## src/rtl/multi_channel_arbiter.sv

```systemverilog
// Multi-channel sensor arbiter: per-channel FIFOs, fixed-priority-with-aging or
// round-robin selection, and one registered valid/ready output stage.
module multi_channel_arbiter #(
  parameter int NUM_CH     = 4,
  parameter int DATA_W     = 16,
  parameter int FIFO_DEPTH = 4,
  parameter int AGE_LIMIT  = 8,
  parameter int ID_W       = $clog2(NUM_CH)
) (
  input  logic                     clk,
  input  logic                     rst,
  input  logic                     enable,
  input  logic                     mode,
  input  logic [NUM_CH*DATA_W-1:0] ch_data,
  input  logic [NUM_CH-1:0]        ch_valid,
  output logic [NUM_CH-1:0]        ch_ready,
  output logic [DATA_W-1:0]        out_data,
  output logic [ID_W-1:0]          out_id,
  output logic                     out_valid,
  input  logic                     out_ready,
  output logic [NUM_CH-1:0]        pending,
  output logic [NUM_CH-1:0]        overflow,
  input  logic                     clear_overflow
);

  localparam int PTR_W = $clog2(FIFO_DEPTH);
  localparam int CNT_W = PTR_W + 1;

  logic [DATA_W-1:0] mem    [NUM_CH][FIFO_DEPTH];
  logic [PTR_W-1:0]  wr_ptr [NUM_CH];
  logic [PTR_W-1:0]  rd_ptr [NUM_CH];
  logic [CNT_W-1:0]  count  [NUM_CH];
  logic [7:0]        age    [NUM_CH];
  logic [ID_W-1:0]   last_grant;

  logic [NUM_CH-1:0] push;
  logic [NUM_CH-1:0] pop;
  logic [NUM_CH-1:0] aged;
  logic              slot_free;
  logic              grant_valid;
  logic [ID_W-1:0]   grant_idx;
  logic [DATA_W-1:0] head_data;
  int                rr_idx;

  always_comb begin
    ch_ready = '0;
    pending  = '0;
    push     = '0;
    aged     = '0;
    for (int i = 0; i < NUM_CH; i++) begin
      pending[i]  = (count[i] != '0);
      ch_ready[i] = (count[i] != CNT_W'(FIFO_DEPTH)) && !rst;
      push[i]     = ch_valid[i] && ch_ready[i];
      aged[i]     = pending[i] && (age[i] >= 8'(AGE_LIMIT));
    end
  end

  // Loops run from lowest to highest priority so the last match wins.
  always_comb begin
    slot_free   = !out_valid || out_ready;
    grant_valid = slot_free && enable && (|pending);
    grant_idx   = '0;
    rr_idx      = 0;
    if (!mode) begin
      for (int i = NUM_CH - 1; i >= 0; i--)
        if (pending[i]) grant_idx = ID_W'(i);
      if (|aged)
        for (int i = NUM_CH - 1; i >= 0; i--)
          if (aged[i]) grant_idx = ID_W'(i);
    end else begin
      for (int k = NUM_CH; k >= 1; k--) begin
        rr_idx = (int'(last_grant) + k) % NUM_CH;
        if (pending[rr_idx]) grant_idx = ID_W'(rr_idx);
      end
    end
    pop = '0;
    for (int i = 0; i < NUM_CH; i++)
      pop[i] = grant_valid && (grant_idx == ID_W'(i));
  end

  assign head_data = mem[grant_idx][rd_ptr[grant_idx]];

  always_ff @(posedge clk) begin
    for (int i = 0; i < NUM_CH; i++)
      if (push[i]) mem[i][wr_ptr[i]] <= ch_data[i*DATA_W +: DATA_W];
  end

  always_ff @(posedge clk or posedge rst) begin
    if (rst) begin
      for (int i = 0; i < NUM_CH; i++) begin
        wr_ptr[i] <= '0;
        rd_ptr[i] <= '0;
        count[i]  <= '0;
        age[i]    <= '0;
      end
      overflow <= '0;
    end else begin
      for (int i = 0; i < NUM_CH; i++) begin
        if (push[i]) wr_ptr[i] <= wr_ptr[i] + PTR_W'(1);
        if (pop[i])  rd_ptr[i] <= rd_ptr[i] + PTR_W'(1);
        case ({push[i], pop[i]})
          2'b10:   count[i] <= count[i] + CNT_W'(1);
          2'b01:   count[i] <= count[i] - CNT_W'(1);
          default: ;
        endcase
        if (ch_valid[i] && !ch_ready[i])
          overflow[i] <= 1'b1;
        else if (clear_overflow)
          overflow[i] <= 1'b0;
        // Ages only move on grant cycles, so they freeze while enable is low.
        if (!pending[i] || pop[i])
          age[i] <= '0;
        else if (grant_valid && age[i] != 8'hFF)
          age[i] <= age[i] + 8'd1;
      end
    end
  end

  always_ff @(posedge clk or posedge rst) begin
    if (rst) begin
      out_valid  <= 1'b0;
      out_data   <= '0;
      out_id     <= '0;
      last_grant <= ID_W'(NUM_CH - 1);
    end else if (slot_free) begin
      if (grant_valid) begin
        out_valid  <= 1'b1;
        out_data   <= head_data;
        out_id     <= grant_idx;
        last_grant <= grant_idx;
      end else begin
        out_valid  <= 1'b0;
      end
    end
  end

endmodule

```

## config.mk

```make
export PLATFORM = ihp-sg13g2
export DESIGN_NAME = multi_channel_arbiter
export DESIGN_NICKNAME = d
export VERILOG_FILES = /design/src/rtl/multi_channel_arbiter.sv
export SDC_FILE = /design/constraint.sdc
export NUM_CORES = 1
export LEC_CHECK = 0
export ABC_AREA = 1
export ABC_CLOCK_PERIOD_IN_PS = 3150
export BUFFER_PORTS_ARGS = -buffer_cell sg13g2_buf_2
export CORE_MARGIN = 25
export CORE_UTILIZATION = 33
export CTS_CLUSTER_SIZE = 4
export DETAILED_ROUTE_END_ITERATION = 6
export PLACE_DENSITY = 0.6
export SLEW_MARGIN = 15
export SYNTH_ARGS = -nofsm -noshare
export SYNTH_HDL_FRONTEND = slang
export SYNTH_SLANG_ARGS = --single-unit
```

## constraint.sdc

```tcl
create_clock -name clk -period 3.15 [get_ports clk]
set_input_delay 0.63 -clock clk [delete_from_list [all_inputs] [get_ports clk]]
set_output_delay 0.63 -clock clk [all_outputs]
set_load 0.01 [all_outputs]
```

# Word-level counts from Yosys, hierarchy flattened
# Memories as Yosys holds them, arrays and structs flattened.
# Index checks and enable logic that the tools add are counted.
# op_classes
n_addsub,24
order_cmp,18
n_eq_ne,19
n_mux,66
bitwise_logic,10
reduce_logical,69
# ops
op,count
$mux 64,4
$demux 16 s2,4
$mux 16,6
$mux 8,8
$add 8x1->8 const B,4
$bmux 16 s2,1
$ge 8x4->1 const B,4
$mux 2,16
$ne 8x8->1 const B,4
$logic_and 1x1->1,30
$pmux 3 s2,4
$reduce_bool 2->1,12
$add 2x1->2 const B,10
$ge 3x3->1 const B,6
$mux 1,18
$not 2->3,6
$lt 3x4->1 const B,4
$add 3x1->3 const B,4
$eq 2x2->1 const B,6
$lt 3x1->1 const B,4
$ne 3x3->1 const B,4
$reduce_bool 3->1,4
$sub 3x1->3 const B,4
$eq 2x1->1 const B,5
other kinds (10),34
# totals
regBits,85
mem_bits_rw,256
output_inout_bits,31
wordCells,231
n_memories,1
# mem_list
memory,depth,width,rd,rd_clocked_by_memory_dff,write_ports,line_no,source
mem,4,64,1,0,4,29,logic [DATA_W-1:0] mem [NUM_CH][FIFO_DEPTH];

# Longest topological paths before layout
# Gate-level depths: netlist of the first run.
# logic_depth
word_depth,19
ltp_mapped,25

# Worst setup path after synthesis of the first run
# No wires, ideal clock.
# synth_path
path_type,input-to-reg
startpoint,input port mode
endpoint,register out_data[13]
arrival_ps,1735
required_ps,3033
slack_ps,1298
stages,16
path_cell_list,inv_1 -> nor2_1 -> nor2b_1 -> nand3_1 -> nand2b_1 -> buf_8 -> nand3_1 -> inv_4 -> a21oi_2 -> nand2_1 -> buf_8 -> buf_8 -> nand3_1 -> nand2_1 -> nand2_2 -> nand2_2
# synth_between
elab_chain_cells,9
# synth_lines
element,line_no,source
"start, declared",13,"input logic mode,"
$mux 2 *,64,if (!mode) begin
$not 2->3 (implied by the code),81,assign head_data = mem[grant_idx][rd_ptr[grant_idx]];
$bmux 2 s2,81,
$mux 2 (implied by the code) (2 in series),81,
$not 2->3 (implied by the code),81,
$bmux 16 s2 *,81,
$mux 16 (implied by the code) * (2 in series),81,
"end signal, assigned",128,out_data <= head_data;
"end, declared",17,"output logic [DATA_W-1:0] out_data,"
# Every way passes the cells marked *; elsewhere a longest branch is shown, timed or not. The select of a mux whose other input is x is not followed.
# A chain may end at the register's enable or synchronous reset.

# Worst setup path in the final report of the first run
# layout_path
startpoint,register count[3] (netlist name)
endpoint,register out_data[10]
# layout_between
elab_chain_cells,18
# layout_lines
element,line_no,source
"start, declared",32,logic [CNT_W-1:0] count [NUM_CH];
"start signal, assigned by index",102,2'b10: count[i] <= count[i] + CNT_W'(1);
"start signal, assigned by index",103,2'b01: count[i] <= count[i] - CNT_W'(1);
$reduce_bool 3->1 *,51,pending[i] = (count[i] != '0);
$mux 2 (3 in series),66,if (pending[i]) grant_idx = ID_W'(i);
$mux 2 (4 in series),69,if (aged[i]) grant_idx = ID_W'(i);
$mux 2,67,if (|aged)
$mux 2,64,
$not 2->3 (implied by the code),81,
$bmux 2 s2,81,
$mux 2 (implied by the code) (2 in series),81,
$not 2->3 (implied by the code),81,
$bmux 16 s2,81,
$mux 16 (implied by the code) (2 in series),81,
# Marks and branches as above.

==> flow_metrics.py, run 1 <==
metrics = {
    "yosys": {
        "synth_area_leaders": "dfrbpq_1 53%, nand2_1 13%, o21ai_1 8.0%",
        "ys_seq_area_frac": 0.527,
        "yosysWarnings": 1,
        "synth_cell_type_count": 33,
        "synthMostInstantiatedCell": "nand2_1",
        "synth_cells": 2081,
        "synth_top_area_share": 0.527,
        "synth_common_cells": "570 x nand2_1, 341 x dfrbpq_1, 279 x o21ai_1",
        "yosysTopAreaCell": "dfrbpq_1",
        "syn-cell-area_um2": 31700,
        "synth_flop_cell": "dfrbpq_1",
        "postSynthAreaPerCell_um2": 15.2,
        "ys_ff_latch": 341,
    },
    "grt": {
        "grt.busiest_layer": "Metal2",
        "grt_pass1_wl_um": 114000,
        "use_metal3": 0.132,
        "grt_pass1_vias": 15400,
        "grt_overflow": 0,
        "antenna_found_initial": 0,
        "grt_use_metal4": 0.00170,
        "grt_max_degree": 17,
        "track_usage": 0.0784,
        "grt_use_metal2": 0.185,
    },
    "setup_path": {
        "startpoint_type": "register",
        "crit_path_frequent_cell": "nand2_1",
        "arrival_ns": 2.83,
        "crit_type": "reg -> reg",
        "cp.required_ns": 3.36,
        "path_max_fanout": 7,
        "crit_path_max_incr_delay_ns": 0.22,
        "end_kind": "register",
        "cp_slowest_cell": "nand4_1",
        "path_cells": "nor2_2, nand2_1, nand2_1, nand2_1, nor2_2, nand2_2, nand2_1, nand2_1, nand3_1, buf_1, buf_1, buf_1, buf_1, buf_1, nand4_1, nand2_1, nor2_1, nand2_2, nand3_1, nand2_1, nand2_1, nand2_1",
    },
    "floorplanning": {
        "die_h_um": 360,
        "die_x_um": 360,
        "tapCellCount": 0,
        "io_pins": 105,
        "fp-row-count": 81,
        "core_area_um2": 94600,
        "start_util": 0.335,
        "die_area_um2": 130000,
    },
    "status": {
        "violations": "max-fanout violations",
        "outcome": "finished with violations",
    },
    "timing": {
        "timing.slew.headroom": 0.787,
        "tightest_slew_ns": 0.535,
        "drv_fanout": 1,
        "fmax_ghz": 0.381,
        "setup_viol": 0,
        "slew_viol_final": 0,
        "final.setup.tns_ns": 0,
        "clock_skew_ns": 0.00740,
        "rsz0062_at_grt": "false",
        "hold_viol": 0,
        "fin_crit_sh": 0.834,
        "layout_min_cycle_time_ns": 2.63,
    },
    "placement": {
        "placed_area_um2": 34100,
        "io_buffers": 104,
        "gp_congestion": 0.528,
        "hpwl_um": 63400,
    },
    "power_and_ir_drop": {
        "power.density_nw_per_um2": 577,
        "leakage_nw": 3720,
        "ir_drop_v": 0.0339,
    },
    "drt": {
        "drt_iter0_markers": 912,
        "vias": 15500,
        "postRouteAntennaNets": 0,
        "wirelength_um": 78400,
        "via_per_inst": 5.95,
        "routedWlPerCell_um": 30.2,
        "route.detailed.drc": 0,
        "firstDrtPassIters": 5,
    },
    "clocking": {
        "ctsResizeCount": 0,
        "clock_path_buffers": 3,
        "cts_sinks": 341,
        "clock_latency_ns": 0.33,
        "cts_setup_buffers": 0,
        "cts_buffers": 103,
        "htreeDepth": 4,
        "holdBufCountCts": 0,
        "clk_pin_slew_ns": 0.02,
        "cts_tree": "built",
        "cts-root-buf": "buf_16",
    },
    "finish": {
        "post_route_cells_drive_above_1_share": 0.117,
        "multiInputGateArea_um2": 12200,
        "fillers": 5797,
        "antenna_cells": 0,
        "area_delta_synth_final_pct": 23.6,
        "fin_area_um2": 39200,
        "seq_area_um2": 16700,
        "nets": 2662,
    },
    "worst_hold_path": {
        "hold_class": "reg -> reg",
    },
    "flow_run": {
        "maxCapViolations": 0,
    },
}
-- kinds of logic (layout without fill, tap and decap cells) --
logic type / Yosys count / after routing / synth area share
other: 1 / 256 / 0.000229
xor gates and xnor gates: 32 / 32 / 0.0147
DFF: 341 / 341 / 0.527
and+or+nand+nor: 1084 / 1084 / 0.280
AOI/OAI and AO/OA: 314 / 314 / 0.0911
buffers and inverters: 309 / 571 / 0.0870
-- worst paths after layout --
check / start / cells past startpoint / end / slack, ns
setup / recovery: count[3]$_DFFE_PP0P_ / 22 / out_data[10]$_DFFE_PP0P_ / 0.52
hold / removal: wr_ptr[2]$_DFFE_PP0P_ / 1 / wr_ptr[2]$_DFFE_PP0P_ / 0.28
setup reg to reg: count[3]$_DFFE_PP0P_ / 22 / out_data[10]$_DFFE_PP0P_ / 0.52
hold reg to reg: wr_ptr[2]$_DFFE_PP0P_ / 1 / wr_ptr[2]$_DFFE_PP0P_ / 0.28
max in group asynchronous: rst / 5 / rd_ptr[7]$_DFFE_PP0P_ / 1.69
min in group asynchronous: rst / 2 / rd_ptr[0]$_DFFE_PP0P_ / 0.71
-- stage by stage --
stage,utilization,std cells,total power [W],worst slack [ns],hold WS [ns]
floorplan,-,2336,0.0142,0.735,0.260
global placement,0.360,2483,0.0153,0.661,0.272
detailed placement,0.360,2483,0.0155,0.597,0.274
CTS,0.414,2598,0.0225,0.582,0.282
global route,0.414,2598,0.0237,0.300,0.290
finish,0.414,2598,0.0226,0.524,0.278
-- where the power goes --
| part | switching [W] | total, W | internal (W) |
|---|---|---|---|
| Combinational | 0.00406 | 0.00613 | 0.00207 |
| Sequential | 0.000951 | 0.00942 | 0.00847 |
| Clock | 0.00187 | 0.00705 | 0.00518 |
| Total | 0.00688 | 0.0226 | 0.0157 |
-- routing by layer --
layer | routed length, um | part of all wire
Metal5 | 144 | 0.0018
Metal4 | 3510 | 0.045
Metal3 | 36300 | 0.46
Metal2 | 38500 | 0.49
-- layout by cell type (no fill, tap or decap), types with 19 or more instances in the layout --
cell | netlist | routed
dfrbpq_1 | 341 | 341
nor2_2 | 19 | 19
buf_16 | 6 | 113
xnor2_1 | 25 | 25
o21ai_1 | 279 | 279
nand2_1 | 570 | 570
nand2_2 | 50 | 50
nand4_1 | 81 | 81
nand3_1 | 185 | 185
a21oi_1 | 24 | 24
nor2_1 | 128 | 128
buf_2 | 33 | 108
buf_1 | 82 | 197
tiehi | 1 | 256
inv_1 | 142 | 143
nor3_1 | 20 | 20
-- registers in the layout (all words and copies together) (netlist names) --
signal / flops
rd_ptr: 8
out_id: 2
mem: 256
age: 32
out_data: 16
wr_ptr: 8
overflow: 4
count: 12
last_grant: 2
out_valid: 1
-- final cells by class --
type | instances | share of cell area
Timing Repair Buffer | 306 | 0.0619
Clock inverter | 2 | 0.000324
Clock buffer | 113 | 0.131
Inverter | 150 | 0.0214
Multi-Input combinational cell | 1430 | 0.312
Sequential cell | 341 | 0.426
Tie cell | 256 | 0.0474
-- worst max-delay path, delay by kind of cell (launching register included) --
kind	cells	cell delay (ns)
and+or+nand+nor	17	1.43
buffers and inverters	5	0.88
DFF	1	0.20
No activity file was read; power rests on OpenSTA's default activity.
==> inputs of run 2 (changes only) <==
--- a/config.mk
+++ b/config.mk
@@ -6,7 +6,7 @@
 export NUM_CORES = 1
 export LEC_CHECK = 0
 export ABC_AREA = 1
-export ABC_CLOCK_PERIOD_IN_PS = 3150
+export ABC_CLOCK_PERIOD_IN_PS = 2700
 export BUFFER_PORTS_ARGS = -buffer_cell sg13g2_buf_2
 export CORE_MARGIN = 25
 export CORE_UTILIZATION = 33
==> constraint.sdc (replaced) <==
create_clock -name clk -period 2.7 [get_ports clk]
set_input_delay 0.54 -clock clk [delete_from_list [all_inputs] [get_ports clk]]
set_output_delay 0.54 -clock clk [all_outputs]
set_load 0.01 [all_outputs]
==> run 2 against run 1 <==
The run still ends with max-fanout violations unresolved. Clock power rose by 16%. Via count fell by 0.90%. Sequential share of layout area fell by 0.37 points. Count of clock-buffer cells in the layout did not move. Core utilization rose by 0.36 points. Critical path depth fell by 2. Routed wire length barely moved. Design area rose by 0.87%. Non-clock buffer count rose by 21. Die area did not move. Critical endpoint is now out_data[7]$_DFFE_PP0P_. Highest routed layer unchanged.
==> flow_metrics.py, run 2 (synthesized netlist as in run 1, its figures left out) <==
metrics = {
    "status": {
        "outcome": "finished with violations",
        "violations": "max-fanout violations",
    },
    "clocking": {
        "clk_pin_slew_ns": 0.02,
        "clock_latency_ns": 0.33,
        "cts_tree": "built",
        "cts_sinks": 341,
        "clock_path_buffers": 3,
        "cts_setup_buffers": 0,
        "cts-root-buf": "buf_16",
        "htreeDepth": 4,
        "cts_buffers": 103,
    },
    "power_and_ir_drop": {
        "internal_power_w": 0.0186,
        "clkPwrFrac": 0.308,
        "p_seq_frac": 0.413,
        "net-switching-power_w": 0.00804,
        "ir_drop_v": 0.0657,
        "comb_power_share": 0.279,
        "switching_share": 0.302,
        "power.density_nw_per_um2": 674,
        "leakage_nw": 3710,
    },
    "finish": {
        "multiInputGateArea_um2": 12200,
        "final_cell_mix": "569 x nand2_1, 341 x dfrbpq_1, 279 x o21ai_1",
        "final_common_cell": "nand2_1",
        "largest_reg_flops": 256,
        "final_cells": 2619,
        "fillers": 5782,
        "seq_area_um2": 16700,
        "nets": 2683,
        "antenna_cells": 0,
        "area_delta_synth_final_pct": 24.7,
        "fin_area_um2": 39500,
        "post_route_cells_drive_above_1_share": 0.129,
    },
    "grt": {
        "track_usage": 0.0785,
        "grt_overflow": 0,
        "grt_pass1_vias": 15400,
        "grt_pass1_wl_um": 114000,
        "antenna_found_initial": 0,
        "grt_max_degree": 17,
    },
    "floorplanning": {
        "io_pins": 105,
        "start_util": 0.335,
        "fp-row-count": 81,
        "tapCellCount": 0,
        "die_h_um": 360,
        "die_area_um2": 130000,
        "die_x_um": 360,
        "core_area_um2": 94600,
    },
    "setup_path": {
        "crit_path_frequent_cell": "nand2_1",
        "cp_slowest_cell": "dfrbpq_1",
        "path_max_fanout": 8,
        "arrival_ns": 2.65,
        "cp.required_ns": 2.90,
        "critPathTopFamily": "simple AND/OR/NAND/NOR gates",
        "crit_buf_inv": 4,
        "startpoint_type": "register",
        "crit_type": "reg -> reg",
        "path_cells": "nor2_2, nand2b_1, nor2_1, nor2_1, nor2b_1, nand2_1, nor2b_1, nor2_2, buf_4, buf_1, buf_2, buf_1, nand3_1, nand2_1, nor2_1, nand2_1, nand3_1, nand2_1, nand2_2, nand2_2",
        "end_kind": "register",
        "crit_path_max_incr_delay_ns": 0.23,
    },
    "worst_hold_path": {
        "hold_class": "reg -> reg",
    },
    "timing": {
        "slew_viol_final": 0,
        "setup_viol": 0,
        "hold_viol": 0,
        "final.setup.tns_ns": 0,
        "clock_skew_ns": 0.00698,
        "timing.slew.headroom": 0.805,
        "hold_slack_ns": 0.277,
        "fmax_ghz": 0.408,
        "layout_min_cycle_time_ns": 2.45,
        "fin_crit_sh": 0.907,
        "rsz0062_at_grt": "false",
        "drv_fanout": 1,
        "tightest_slew_ns": 0.489,
        "fin_ws_ns": 0.251,
    },
    "placement": {
        "place_ws_ns": 0.210,
        "dp_cells": 2504,
        "gp_congestion": 0.520,
        "hpwl_um": 63600,
        "placed_area_um2": 34400,
        "io_buffers": 104,
    },
    "drt": {
        "firstDrtPassIters": 5,
        "routedWlPerCell_um": 30.0,
        "vias": 15300,
        "postRouteAntennaNets": 0,
        "via_per_inst": 5.85,
        "drt_iter0_markers": 860,
        "wirelength_um": 78500,
        "route.detailed.drc": 0,
    },
    "flow_run": {
        "maxCapViolations": 0,
    },
}
==> run 2: cell count changes in the layout (fill, tap and decap cells not counted), sizes merged <==
| cell | previous run | this run |
|---|---|---|
| buf | 419 | 440 |
==> run 2: worst reg2reg max path: cells and delay by family, from the launching register on <==
family / cells / stage delay, ns
AND/OR/NAND/NOR: 16 / 1.37
buffers and inverters: 4 / 0.73
flip-flops: 1 / 0.23
==> run 2: final cells by class <==
type                            count  area share
Inverter                          150      0.0212
Sequential cell                   341       0.423
Tie cell                          256      0.0470
Clock inverter                      2    0.000321
Clock buffer                      113       0.130
Timing Repair Buffer              327      0.0699
Multi-Input combinational cell   1430       0.309
==> run 2: final timing paths <==
kind	slack, ns	end	startpoint	cells past startpoint
setup / recovery	0.25	out_data[7]$_DFFE_PP0P_	count[0]$_DFFE_PP0P_	20
max in group asynchronous	1.31	wr_ptr[3]$_DFFE_PP0P_	rst	5
min in group asynchronous	0.61	age[21]$_DFFE_PP0P_	rst	2
hold reg to reg	0.28	wr_ptr[4]$_DFFE_PP0P_	wr_ptr[4]$_DFFE_PP0P_	1
setup reg to reg	0.25	out_data[7]$_DFFE_PP0P_	count[0]$_DFFE_PP0P_	20
hold / removal	0.28	wr_ptr[4]$_DFFE_PP0P_	wr_ptr[4]$_DFFE_PP0P_	1
==> run 2: per-stage QoR <==
step                       util  total power (W)
after CTS                 0.418           0.0266
after global placement    0.363           0.0182
after floorplan               -           0.0166
final                     0.418           0.0266
after detailed placement  0.363           0.0183
after global routing      0.418           0.0279
==> run 2: per-layer routing <==
| metal | global-route usage | share of wire | up-vias | wire length, um |
|---|---|---|---|---|
| Metal5 | 0 | 0.00099 | - | 78 |
| Metal4 | 0.00281 | 0.040 | 4 | 3140 |
| Metal3 | 0.132 | 0.46 | 386 | 36200 |
| Metal2 | 0.185 | 0.50 | 7056 | 39000 |
| Metal1 | - | - | 7867 | - |
==> run 2: what timing repair did <==
item,4_1_cts,5_1_grt
hold buffers,0,0
setup endpoints to repair,0,3
resized for setup,0,2
==> run 2: power by group through the flow <==
stage          logic, W  clock network (W)  registers (W)
6_report        0.00743            0.00820         0.0110
5_1_grt         0.00828            0.00847         0.0112
4_1_cts         0.00733            0.00824         0.0110
2_1_floorplan   0.00616                  0         0.0105
3_5_place_dp    0.00727                  0         0.0110
3_3_place_gp    0.00715                  0         0.0110
==> inputs of run 3 (changes only) <==
--- a/config.mk
+++ b/config.mk
@@ -6,7 +6,7 @@
 export NUM_CORES = 1
 export LEC_CHECK = 0
 export ABC_AREA = 1
-export ABC_CLOCK_PERIOD_IN_PS = 2700
+export ABC_CLOCK_PERIOD_IN_PS = 2500
 export BUFFER_PORTS_ARGS = -buffer_cell sg13g2_buf_2
 export CORE_MARGIN = 25
 export CORE_UTILIZATION = 33
==> constraint.sdc (replaced) <==
create_clock -name clk -period 2.5 [get_ports clk]
set_input_delay 0.25 -clock clk [delete_from_list [all_inputs] [get_ports clk]]
set_output_delay 0.25 -clock clk [all_outputs]
set_load 0.01 [all_outputs]
==> run 3 against run 2 <==
Sequential share of layout area fell by 0.085 points. Total power rose by 8.8%. Sequential power rose by 8%. Via count rose by 0.63%. Clock skew rose by 0.0052 ns. Clock power rose by 8.4%. Global-route usage rose by 0.096 points. The flow still finishes with violations (max-fanout violations). Die area did not move. Critical endpoint is now out_data[4]$_DFFE_PP0P_.
==> flow_metrics.py, run 3 (synthesized netlist as in run 1, its figures left out) <==
metrics = {
    "status": {
        "outcome": "finished with violations",
        "violations": "max-fanout violations",
    },
    "timing": {
        "hold_viol": 0,
        "final.setup.tns_ns": 0,
        "tightest_slew_ns": 0.587,
        "timing.slew.headroom": 0.766,
        "slew_viol_final": 0,
        "fin_crit_sh": 0.919,
        "layout_min_cycle_time_ns": 2.30,
        "fmax_ghz": 0.435,
        "drv_fanout": 1,
        "rsz0062_at_grt": "false",
        "clock_skew_ns": 0.0121,
        "setup_viol": 0,
    },
    "grt": {
        "track_usage": 0.0794,
        "antenna_found_initial": 0,
        "grt_max_degree": 17,
        "grt_pass1_vias": 15500,
        "grt_pass1_wl_um": 116000,
        "grt_overflow": 0,
    },
    "setup_path": {
        "reg2regPathDepth": 20,
        "path_max_fanout": 8,
        "cp.required_ns": 2.71,
        "regToRegStartpoint": "count[3]$_DFFE_PP0P_",
        "arrival_ns": 2.51,
        "crit_type": "reg -> reg",
        "startpoint_type": "register",
        "end_kind": "register",
        "rrSetupSlack_ns": 0.20,
        "reg2reg_to": "out_data[4]$_DFFE_PP0P_",
    },
    "finish": {
        "nets": 2692,
        "area_delta_synth_final_pct": 25.0,
        "largest_reg_flops": 256,
        "final_cell_mix": "567 x nand2_1, 341 x dfrbpq_1, 279 x o21ai_1",
        "antenna_cells": 0,
        "postLayoutCoreUtil": 0.419,
        "final_common_cell": "nand2_1",
        "final_cells": 2628,
        "post_route_cells_drive_above_1_share": 0.131,
    },
    "drt": {
        "postRouteAntennaNets": 0,
        "drt_iter0_markers": 788,
        "routedWlPerCell_um": 30.1,
        "wirelength_um": 79100,
        "route.detailed.drc": 0,
        "vias": 15400,
        "via_per_inst": 5.86,
        "firstDrtPassIters": 5,
    },
    "clocking": {
        "clk_pin_slew_ns": 0.02,
        "cts_tree": "built",
        "cts_sinks": 341,
        "cts-root-buf": "buf_16",
        "cts_buffers": 103,
        "htreeDepth": 4,
        "clock_path_buffers": 3,
        "clock_latency_ns": 0.33,
    },
    "floorplanning": {
        "die_x_um": 360,
        "die_h_um": 360,
        "io_pins": 105,
        "fp-row-count": 81,
        "start_util": 0.335,
        "die_area_um2": 130000,
        "tapCellCount": 0,
        "core_area_um2": 94600,
    },
    "power_and_ir_drop": {
        "power_w": 0.0290,
        "ir_drop_v": 0.0255,
        "power.density_nw_per_um2": 732,
        "leakage_nw": 3710,
    },
    "flow_run": {
        "maxCapViolations": 0,
    },
    "worst_hold_path": {
        "hold_start": "ch_valid[0]",
        "min_path_cells": 3,
        "hold_class": "in -> reg",
        "hold-path-endpoint": "overflow[0]$_DFFE_PP0P_",
    },
    "placement": {
        "io_buffers": 104,
        "dp_cells": 2507,
        "gp_congestion": 0.531,
        "hpwl_um": 64200,
    },
}
==> run 3: cell types whose count changed in the layout (fill, tap and decap cells not counted), sizes merged <==
cell,previous run,this run
buf,440,449
==> run 3: worst max path at each step <==
stage | endpoint | depth (start not counted) | start
detailed placement | out_data[1]$_DFFE_PP0P_ | 20 | count[3]$_DFFE_PP0P_
CTS | out_data[1]$_DFFE_PP0P_ | 20 | count[3]$_DFFE_PP0P_
global route | out_data[3]$_DFFE_PP0P_ | 18 | count[9]$_DFFE_PP0P_
finish | out_data[4]$_DFFE_PP0P_ | 20 | count[3]$_DFFE_PP0P_
global placement | out_data[1]$_DFFE_PP0P_ | 18 | count[3]$_DFFE_PP0P_
floorplan | age[0]$_DFFE_PP0P_ | 2 | rst
==> run 3: repair_timing <==
| action | in CTS | in global routing |
|---|---|---|
| resized for setup | 0 | 9 |
| setup endpoints to repair | 0 | 16 |
| setup buffers | 0 | 6 |
| hold buffers | 0 | 0 |
==> run 3: where the power goes <==
part	switching, W	internal [W]
Sequential	0.00119	0.0107
Combinational	0.00530	0.00294
Clock	0.00235	0.00653
==> run 3: per-stage QoR <==
stage                     area [um^2]  setup WS [ns]  hold slack [ns]
after floorplan                 33500          0.465            0.260
after global placement          34400          0.138            0.271
after detailed placement        34400         0.0716            0.276
after CTS                       39500         0.0570           0.0563
after global routing            39600        0.00338           0.0442
final                           39600          0.203            0.105
==> run 3: per-layer routing <==
| layer | up-vias | wire length [um] | track usage |
|---|---|---|---|
| Metal1 | 7883 | - | - |
| Metal2 | 7143 | 40100 | 0.190 |
| Metal3 | 382 | 36300 | 0.132 |
| Metal4 | 2 | 2760 | 0.00177 |
| Metal5 | - | 5 | 0 |
==> run 3: cell type report <==
| cell class | instances | area, um^2 |
|---|---|---|
| Clock buffer | 113 | 5130 |
| Clock inverter | 2 | 12.7 |
| Fill cell | 5805 | 55000 |
| Inverter | 150 | 838 |
| Multi-Input combinational cell | 1430 | 12200 |
| Sequential cell | 341 | 16700 |
| Tie cell | 256 | 1860 |
| Timing Repair Buffer | 336 | 2830 |
==> run 3: critical path, stage by stage, from the launching register on <==
cell,delay [ns]
dfrbpq_1,0.20
nor2_2,0.12
nand2_2,0.14
inv_1,0.06
nand2_1,0.06
nand2_1,0.05
nand2_1,0.07
nor2b_1,0.11
nor2_2,0.07
nor2_2,0.18
buf_4,0.20
buf_8,0.09
buf_1,0.15
nand4_1,0.19
nand2_1,0.08
nor2_1,0.05
nand2_1,0.04
nand3_1,0.08
nand2_1,0.11
nand2_2,0.09
nand2_2,0.04
